[config.mk]
export PLATFORM = asap7
export DESIGN_NAME = morse_char_sequencer
export DESIGN_NICKNAME = d
export VERILOG_FILES = /design/src/rtl/morse_char_sequencer.sv
export SDC_FILE = /design/constraint.sdc
export NUM_CORES = 1
export LEC_CHECK = 0
export BUFFER_PORTS_ARGS = -buffer_cell BUFx2_ASAP7_75t_R
export CAP_MARGIN = 20
export CORE_MARGIN = 1
export CORE_UTILIZATION = 60
export CORNER = BC
export DETAILED_ROUTE_END_ITERATION = 12
export HOLD_SLACK_MARGIN = 12.0
export MAX_ROUTING_LAYER = M5
export PLACE_DENSITY_LB_ADDON = 0.3
export SLEW_MARGIN = 15
export SYNTH_ARGS = -nofsm -noshare
export SYNTH_HDL_FRONTEND = slang
export SYNTH_SLANG_ARGS = --single-unit
[constraint.sdc]
# times in ps, capacitances in fF
create_clock -name clk -period 600 [get_ports clk]
set_input_delay 120 -clock clk [delete_from_list [all_inputs] [get_ports clk]]
set_output_delay 120 -clock clk [all_outputs]
set_load 0.5 [all_outputs]
[src/rtl/morse_char_sequencer.sv]
// Turns dot/dash/gap pulses into ASCII characters (plus word spaces) queued in a small FIFO.
// Latency: char visible 1 cycle after its gap, space 1 cycle later; backpressure: out_ready stalls the head, a push into a full FIFO is dropped and sets overflow.
module morse_char_sequencer #(
    parameter int FIFO_DEPTH = 4
) (
    input  logic       clk,
    input  logic       reset,
    input  logic       dot,
    input  logic       dash,
    input  logic       lg,
    input  logic       wg,
    output logic [7:0] out_data,
    output logic       out_valid,
    input  logic       out_ready,
    output logic       overflow,
    output logic       pending
);
    localparam int AW = $clog2(FIFO_DEPTH);
    localparam int CW = AW + 1;

    typedef enum logic {COLLECT, SPACE} state_t;

    state_t          state_q, state_d;
    logic [2:0]      len_q, len_d;
    logic [4:0]      pat_q, pat_d;
    logic            csp_q, csp_d;
    logic            ovf_q, ovf_d;
    logic [7:0]      mem_q [FIFO_DEPTH];
    logic [7:0]      mem_d [FIFO_DEPTH];
    logic [AW-1:0]   wr_ptr_q, wr_ptr_d;
    logic [AW-1:0]   rd_ptr_q, rd_ptr_d;
    logic [CW-1:0]   count_q, count_d;

    logic            elem;
    logic            close;
    logic            push;
    logic            push_ok;
    logic            pop;
    logic            full;
    logic [7:0]      push_dat;
    logic [7:0]      sym_char;

    // Unused upper pattern bits are always zero while len <= 5, so the full byte can be matched.
    always_comb begin
        sym_char = 8'h3F;
        case ({len_q, pat_q})
            8'b001_00000: sym_char = 8'h45; // E
            8'b001_00001: sym_char = 8'h54; // T
            8'b010_00001: sym_char = 8'h41; // A
            8'b010_00000: sym_char = 8'h49; // I
            8'b010_00011: sym_char = 8'h4D; // M
            8'b010_00010: sym_char = 8'h4E; // N
            8'b011_00100: sym_char = 8'h44; // D
            8'b011_00110: sym_char = 8'h47; // G
            8'b011_00101: sym_char = 8'h4B; // K
            8'b011_00111: sym_char = 8'h4F; // O
            8'b011_00010: sym_char = 8'h52; // R
            8'b011_00000: sym_char = 8'h53; // S
            8'b011_00001: sym_char = 8'h55; // U
            8'b011_00011: sym_char = 8'h57; // W
            8'b100_01000: sym_char = 8'h42; // B
            8'b100_01010: sym_char = 8'h43; // C
            8'b100_00010: sym_char = 8'h46; // F
            8'b100_00000: sym_char = 8'h48; // H
            8'b100_00111: sym_char = 8'h4A; // J
            8'b100_00100: sym_char = 8'h4C; // L
            8'b100_00110: sym_char = 8'h50; // P
            8'b100_01101: sym_char = 8'h51; // Q
            8'b100_00001: sym_char = 8'h56; // V
            8'b100_01001: sym_char = 8'h58; // X
            8'b100_01011: sym_char = 8'h59; // Y
            8'b100_01100: sym_char = 8'h5A; // Z
            8'b101_11111: sym_char = 8'h30;
            8'b101_01111: sym_char = 8'h31;
            8'b101_00111: sym_char = 8'h32;
            8'b101_00011: sym_char = 8'h33;
            8'b101_00001: sym_char = 8'h34;
            8'b101_00000: sym_char = 8'h35;
            8'b101_10000: sym_char = 8'h36;
            8'b101_11000: sym_char = 8'h37;
            8'b101_11100: sym_char = 8'h38;
            8'b101_11110: sym_char = 8'h39;
            default:      sym_char = 8'h3F;
        endcase
    end

    always_comb begin
        state_d  = state_q;
        len_d    = len_q;
        pat_d    = pat_q;
        csp_d    = csp_q;
        push     = 1'b0;
        push_dat = sym_char;
        close    = 1'b0;
        elem     = dot | dash;

        case (state_q)
            COLLECT: begin
                if (wg && len_q != 3'd0) begin
                    push    = 1'b1;
                    close   = 1'b1;
                    state_d = SPACE;
                end else if (lg && len_q != 3'd0) begin
                    push  = 1'b1;
                    close = 1'b1;
                    csp_d = 1'b1;
                end else if (wg && csp_q) begin
                    push     = 1'b1;
                    push_dat = 8'h20;
                    csp_d    = 1'b0;
                end
            end
            SPACE: begin
                push     = 1'b1;
                push_dat = 8'h20;
                csp_d    = 1'b0;
                state_d  = COLLECT;
            end
            default: state_d = COLLECT;
        endcase

        // A gap closes the old symbol first; a coincident element starts the new one.
        if (close) begin
            len_d = elem ? 3'd1 : 3'd0;
            pat_d = {4'b0000, dash};
        end else if (elem) begin
            len_d = (len_q == 3'd6) ? 3'd6 : len_q + 3'd1;
            pat_d = {pat_q[3:0], dash};
        end
    end

    always_comb begin
        full     = (count_q == CW'(FIFO_DEPTH));
        out_valid = (count_q != '0);
        pop      = out_valid & out_ready;
        push_ok  = push & (~full | pop);
        mem_d    = mem_q;
        if (push_ok) begin
            mem_d[wr_ptr_q] = push_dat;
        end
        wr_ptr_d = wr_ptr_q + AW'(push_ok);
        rd_ptr_d = rd_ptr_q + AW'(pop);
        count_d  = count_q + CW'(push_ok) - CW'(pop);
        ovf_d    = ovf_q | (push & ~push_ok);
    end

    always_ff @(posedge clk) begin
        if (reset) begin
            state_q  <= COLLECT;
            len_q    <= '0;
            pat_q    <= '0;
            csp_q    <= 1'b0;
            ovf_q    <= 1'b0;
            wr_ptr_q <= '0;
            rd_ptr_q <= '0;
            count_q  <= '0;
            for (int i = 0; i < FIFO_DEPTH; i++) begin
                mem_q[i] <= '0;
            end
        end else begin
            state_q  <= state_d;
            len_q    <= len_d;
            pat_q    <= pat_d;
            csp_q    <= csp_d;
            ovf_q    <= ovf_d;
            wr_ptr_q <= wr_ptr_d;
            rd_ptr_q <= rd_ptr_d;
            count_q  <= count_d;
            mem_q    <= mem_d;
        end
    end

    assign out_data = mem_q[rd_ptr_q];
    assign overflow = ovf_q;
    assign pending  = (len_q != 3'd0);

endmodule

==> results of run 1 <==
[area by class of cell]
| cell class | count | share of cell area |
|---|---|---|
| Multi-Input combinational cell | 241 | 0.578 |
| Inverter | 36 | 0.0362 |
| Tie cell | 1 | 0.000978 |
| Timing Repair Buffer | 16 | 0.0261 |
| Sequential cell | 46 | 0.300 |
| Clock buffer | 7 | 0.0186 |
| Tap cell | 62 | 0.0404 |
[synthesized netlist by cell type]
cell,count,share of area
NAND2x1,27,0.055
AND5x1,6,0.016
OA21x2,13,0.031
AO21x1,20,0.041
AND4x2,4,0.011
NAND3x1,2,0.0075
XOR2x2,1,0.0037
INVx1,35,0.036
AND2x4,1,0.0034
AOI21x1,9,0.024
XNOR2x2,7,0.026
OR2x2,12,0.024
NOR2x1,13,0.026
BUFx4f,1,0.0027
OAI22x1,20,0.068
AND4x1,9,0.021
TIELOx1,1,0.0010
OA211x2,16,0.043
AOI211x1,1,0.0041
BUFx3,3,0.0061
AND3x1,7,0.014
AO221x1,1,0.0034
DFFHQNx1,46,0.31
FAx1,1,0.0048
NAND2x2,3,0.010
NOR3x1,4,0.015
AO32x1,4,0.011
OR3x2,4,0.0095
INVx4,1,0.0020
OR5x1,2,0.0054
OR4x1,7,0.017
AND3x2,2,0.0048
OAI21x1,10,0.027
BUFx6f,4,0.014
OR3x1,16,0.033
AND2x2,18,0.037
BUFx2,15,0.025
NOR2x2,1,0.0034
[layer usage]
metal | share of wire | wire, um | global-route usage
M6 | 0 | 0 | -
M2 | 0.41 | 302 | 0.202
M5 | 0.012 | 9 | 0.0157
M4 | 0.075 | 56 | 0.0187
M3 | 0.51 | 377 | 0.174
M7 | 0 | 0 | -
[cells by family (layout without fill, tap and decap cells)]
kind of cell,after synthesis,count (layout),synth area share
AO/OA/AOI/OAI,94,94,0.253
other,1,1,0.00102
flip-flops,46,46,0.312
adder cells (fa/ha/maj),1,1,0.00475
buffers and inverters,59,59,0.0855
AND/OR/NAND/NOR,138,138,0.314
XOR/XNOR,8,8,0.0299
[per-stage QoR]
step / hold slack, ps / power [mW] / std cells / utilization / worst slack, ps
floorplan: 34.0 / 0.313 / 347 / - / 282
global placement: 35.0 / 0.327 / 402 / 0.622 / 260
detailed placement: 35.4 / 0.329 / 402 / 0.622 / 256
CTS: 36.7 / 0.395 / 409 / 0.634 / 235
global route: 38.5 / 0.406 / 409 / 0.634 / 224
finish: 36.9 / 0.395 / 409 / 0.634 / 233
[sequential cells by signal (all words and copies together), names as in the netlist]
| register | cells |
|---|---|
| overflow | 1 |
| csp_q | 1 |
| state_q | 1 |
| count_q | 3 |
| wr_ptr_q | 2 |
| mem_q | 28 |
| len_q | 3 |
| rd_ptr_q | 2 |
| pat_q | 5 |
[power groups by stage]
stage	registers [mW]	clock network, mW	logic [mW]
after floorplan	0.159	0	0.154
after global placement	0.178	0	0.149
after detailed placement	0.178	0	0.150
after CTS	0.173	0.0709	0.151
after global routing	0.175	0.0734	0.157
final	0.173	0.0712	0.151
[worst paths after layout]
check	cells after the start	start	end	slack [ps]
worst max register to register	11	len_q[0]$_SDFFE_PP0P_	count_q[2]$_SDFF_PP0_	285
worst max-delay path	4	rd_ptr_q[0]$_SDFF_PP0_	out_data[1]	233
worst min register to register	1	mem_q[20]$_SDFFE_PP0P_	mem_q[20]$_SDFFE_PP0P_	37
worst min-delay path	1	mem_q[20]$_SDFFE_PP0P_	mem_q[20]$_SDFFE_PP0P_	37
==> key figures, run 1 <==
Run status
  • Status: finished, final reports clean

Drt
  • Routed WL: 745 um
  • Antenna viol nets, final: 0
  • Vias: 3004
  • First-pass DRT Iterations: 4
  • Iter 0 DRT Violations: 140
  • Drt drc: 0
  • Vias per cell: 7.34
  • Post-DR wirelength/cell: 1.82 um

Global route
  • First-pass GRT wire length: 1250 um
  • Grt ovf: 0
  • All-Layer GR Usage: 0.111
  • Vias in the first global route: 2726
  • Largest net degree at the start of global routing: 25

Die
  • Area of the core region: 70.5 um^2
  • Die Ht: 10.5 um
  • Die Area: 109 um^2
  • Std cell rows: 31
  • Initial core utilization: 0.609
  • Die X: 10.5 um
  • Io pins: 18

Synth
  • Seq cells post-synth: 46
  • Library cells used by synthesis: 38
  • Post-synthesis cell area: 43.0 um^2
  • Syn_area_per_cell: 0.124 um^2
  • Synth Instances: 347
  • Syn Nets: 355
  • Seq/Total Area, Yosys: 0.312
  • Synth warnings: 1

Pwr
  • Net Sw Frac: 0.352
  • Leakage power: 29.0 nW
  • Int Pwr: 0.256 mW
  • Clock network fraction of total power: 0.180
  • Maximum VDD drop: 1.88 mV
  • Net switching power: 0.139 mW
  • Comb pwr share: 0.381
  • Pwr/cell area: 8850 mW/mm^2
  • Sequential Power Share: 0.439

Finish
  • Layout area overhead: 4.07%
  • Nets: 355
  • Most frequent cells in the layout: DFFHQNx1, INVx1, NAND2x1
  • Antenna cells: 0
  • Commonest non-fill, non-tap cell in the layout: DFFHQNx1
  • Final design area excluding fillers: 44.7 um^2
  • Register area: 13.4 um^2
  • Area taken by multi-input logic gates: 25.8 um^2
  • Proportion of layout cells with a drive suffix above 1: 0.305
  • Fill cells: 393

Clock tree
  • Total CTS buffers: 5
  • Root Driver: BUFx2
  • # clock sinks: 46
  • CTS Buffer Depth: 2
  • CTS tree: done
  • Clock transition at path regs: 31 ps
  • H-Tree Level Count: 2
  • Setup bufs post-CTS: 0
  • Cts-stage hold buffer count: 0
  • Post-cts resize count: 0
  • Clk Latency, worst-skew pair: 40 ps

Timing
  • Fin crit period: 367 ps
  • Max_slew headroom: 0.565
  • Hold Vio Cnt, Final: 0
  • RSZ-0062 raised after global routing: no
  • Final period util: 0.611
  • Sum Neg Setup Slack: 0 ps
  • Worst-Margin Slew: 139 ps
  • Final setup violation count: 0
  • Max Freq: 2730 MHz
  • Worst Skew: 2.81 ps
  • Slew Limit Fails: 0

Worst setup path
  • Crit path launch type: register
  • Family with the most delay on the worst path: flip-flops
  • CP Buf/Inv Count: 2
  • CP Class: register to output pin
  • Cells along the critical path: INVx1 > OAI21x1 > AO21x1 > BUFx2
  • CP endpoint kind: output pin
  • CP max stage delay: 97 ps
  • Critical Path RT: 480 ps
  • Critical path data arrival time: 247 ps
  • Crit-path slowest cell: DFFHQNx1
  • Worst-path maximum fanout: 24

Flow run
  • Max-cap violations: 0

Placement
  • Final HPWL DP: 555 um
  • Placed cell areas: 43.9 um^2
  • Gpl congestion: 0.573
  • Number of port buffers: 16

Worst hold path
  • Hold Path Class: register to register
No activity file was read; power rests on OpenSTA's default activity.
==> inputs of run 2 (changes only) <==
Settings changed: CORE_UTILIZATION 60 to 55.
Clock period 600 ps to 320 ps, I/O delays scaled along.
==> key figures, run 2 (synthesis gave the netlist of run 1 again) <==
Run status
  • Status: finished, final reports clean (unchanged)

Finish
  • Fill cells: 434 (was 393)
  • Register area: 13.4 um^2 (unchanged)
  • Largest reg by FF count: mem_q (unchanged)
  • Most frequent cells in the layout: DFFHQNx1, INVx1, NAND2x1 (unchanged)
  • Proportion of layout cells with a drive suffix above 1: 0.323 (was 0.305)
  • Antenna cells: 0 (unchanged)
  • Nets: 363 (was 355)
  • Max FFs per register: 28 (unchanged)
  • Layout area overhead: 5.26% (was 4.07%)
  • Commonest non-fill, non-tap cell in the layout: DFFHQNx1 (unchanged)
  • Area taken by multi-input logic gates: 25.8 um^2 (unchanged)
  • Biggest regs: mem_q: 28 flops, pat_q: 5 flops (unchanged)

Placement
  • Gpl congestion: 0.555 (was 0.573)
  • Number of port buffers: 16 (unchanged)
  • Final HPWL DP: 563 um (was 555 um)

Timing
  • Max Freq: 3750 MHz
  • Hold Vio Cnt, Final: 0 (unchanged)
  • Hold Slack: 35.6 ps (was 36.9 ps)
  • Max_slew headroom: 0.709 (was 0.565)
  • Sum Neg Setup Slack: 0 ps (unchanged)
  • Worst Skew: 3.85 ps (was 2.81 ps)
  • RSZ-0062 raised after global routing: no (unchanged)
  • Final period util: 0.834
  • Fin crit period: 267 ps
  • Slew Limit Fails: 0 (unchanged)
  • Worst-Margin Slew: 93.1 ps (was 139 ps)
  • Final setup violation count: 0 (unchanged)

Global route
  • Vias in the first global route: 2726 (unchanged)
  • GRT busiest layer: M2 (unchanged)
  • GR Util M4: 0.0174 (was 0.0187)
  • M3 Use GR: 0.151 (was 0.174)
  • Grt ovf: 0 (unchanged)
  • Grt M2 use: 0.178 (was 0.202)
  • All-Layer GR Usage: 0.0970 (was 0.111)
  • Largest net degree at the start of global routing: 25 (unchanged)
  • First-pass GRT wire length: 1210 um (was 1250 um)

Worst hold path
  • Hold Path Class: primary input to register (was register to register)

Worst setup path
  • Crit path launch type: register (unchanged)
  • Worst-path maximum fanout: 9 (was 24)
  • CP endpoint kind: register (was output pin)
  • CP Class: register to register (was register to output pin)
  • Critical path data arrival time: 300 ps (was 247 ps)
  • Critical Path RT: 354 ps (was 480 ps)

Die
  • Die Ht: 10.8 um (was 10.5 um)
  • Die Area: 117 um^2 (was 109 um^2)
  • Io pins: 18 (unchanged)
  • Std cell rows: 32 (was 31)
  • Initial core utilization: 0.565 (was 0.609)
  • Area of the core region: 76.0 um^2 (was 70.5 um^2)
  • Die X: 10.8 um (was 10.5 um)

Drt
  • Post-DR wirelength/cell: 1.73 um (was 1.82 um)
  • Drt drc: 0 (unchanged)
  • M4 routed WL: 52 um (was 56 um)
  • Routed WL: 725 um (was 745 um)
  • DRT M2 WL: 300 um (was 302 um)
  • Routed wl M3: 363 um (was 377 um)
  • First-pass DRT Iterations: 4 (unchanged)
  • Iter 0 DRT Violations: 80 (was 140)
  • Antenna viol nets, final: 0 (unchanged)
  • Vias per cell: 7.12 (was 7.34)
  • Vias: 2989 (was 3004)

Clock tree
  • CTS tree: done (unchanged)
  • CTS Buffer Depth: 2 (unchanged)
  • Root Driver: BUFx2 (unchanged)
  • Setup bufs post-CTS: 0 (unchanged)
  • Post-cts resize count: 0 (unchanged)
  • Clk Latency, worst-skew pair: 41 ps (was 40 ps)
  • Cts-stage hold buffer count: 0 (unchanged)
  • H-Tree Level Count: 2 (unchanged)
  • Clock transition at path regs: 30 ps (was 31 ps)
  • Total CTS buffers: 5 (unchanged)
  • # clock sinks: 46 (unchanged)

Flow run
  • Max-cap violations: 0 (unchanged)

Pwr
  • Maximum VDD drop: 3.61 mV (was 1.88 mV)
  • Pwr/cell area: 15600 mW/mm^2 (was 8850 mW/mm^2)
  • Leakage power: 29.5 nW (was 29.0 nW)
-- run 2: changes by cell type in the layout (fill, tap and decap cells not counted), sizes merged --
cell  before  now
INV       36   37
BUF       23   31
-- run 2: where the power goes --
group,switching (mW),internal [mW],total (mW)
combinational,0.156,0.149,0.305
clock,0.0690,0.0310,0.0999
sequential,0.0327,0.270,0.302
total,0.258,0.450,0.707
-- run 2: critical path, cell delays in order (launching register included) --
cell and delay, ps:
DFFHQNx1 42, AND3x2 20, INVx4 8, OAI21x1 7
OA211x2 31, OR2x2 30, OA21x2 23, OR2x2 18
FAx1 17, XNOR2x2 28, XNOR2x2 20, AND2x2 14
-- run 2: area by class of cell --
cell class                      count  area share
Tap cell                           64      0.0413
Inverter                           36      0.0358
Clock inverter                      1     0.00161
Tie cell                            1    0.000967
Sequential cell                    46       0.297
Timing Repair Buffer               24      0.0413
Multi-Input combinational cell    241       0.571
Clock buffer                        7      0.0113
-- run 2: per-layer routing --
metal | share of wire | up-vias
M1 | - | 1233
M5 | 0.012 | 0
M2 | 0.41 | 1611
M6 | 0 | 0
M4 | 0.072 | 14
M7 | 0 | -
M3 | 0.50 | 131
-- run 2: final timing paths --
path                                 end              startpoint  slack, ps  cells past startpoint
hold / removal     pat_q[0]$_SDFFE_PP0P_                    dash         36                      3
setup reg to reg   count_q[2]$_SDFF_PP0_   len_q[0]$_SDFFE_PP0P_         53                     11
hold reg to reg   mem_q[16]$_SDFFE_PP0P_  mem_q[16]$_SDFFE_PP0P_         36                      1
setup / recovery   count_q[2]$_SDFF_PP0_   len_q[0]$_SDFFE_PP0P_         53                     11
-- run 2: through the flow --
step	utilization	power [mW]	std cells	worst slack, ps	cell area (um^2)
6_report	0.595	0.707	420	53.2	45.2
5_1_grt	0.595	0.731	420	45.4	45.2
4_1_cts	0.595	0.710	420	52.7	45.2
3_5_place_dp	0.587	0.617	412	33.2	44.6
3_3_place_gp	0.587	0.614	412	36.7	44.6
2_1_floorplan	-	0.587	347	45.9	43.0
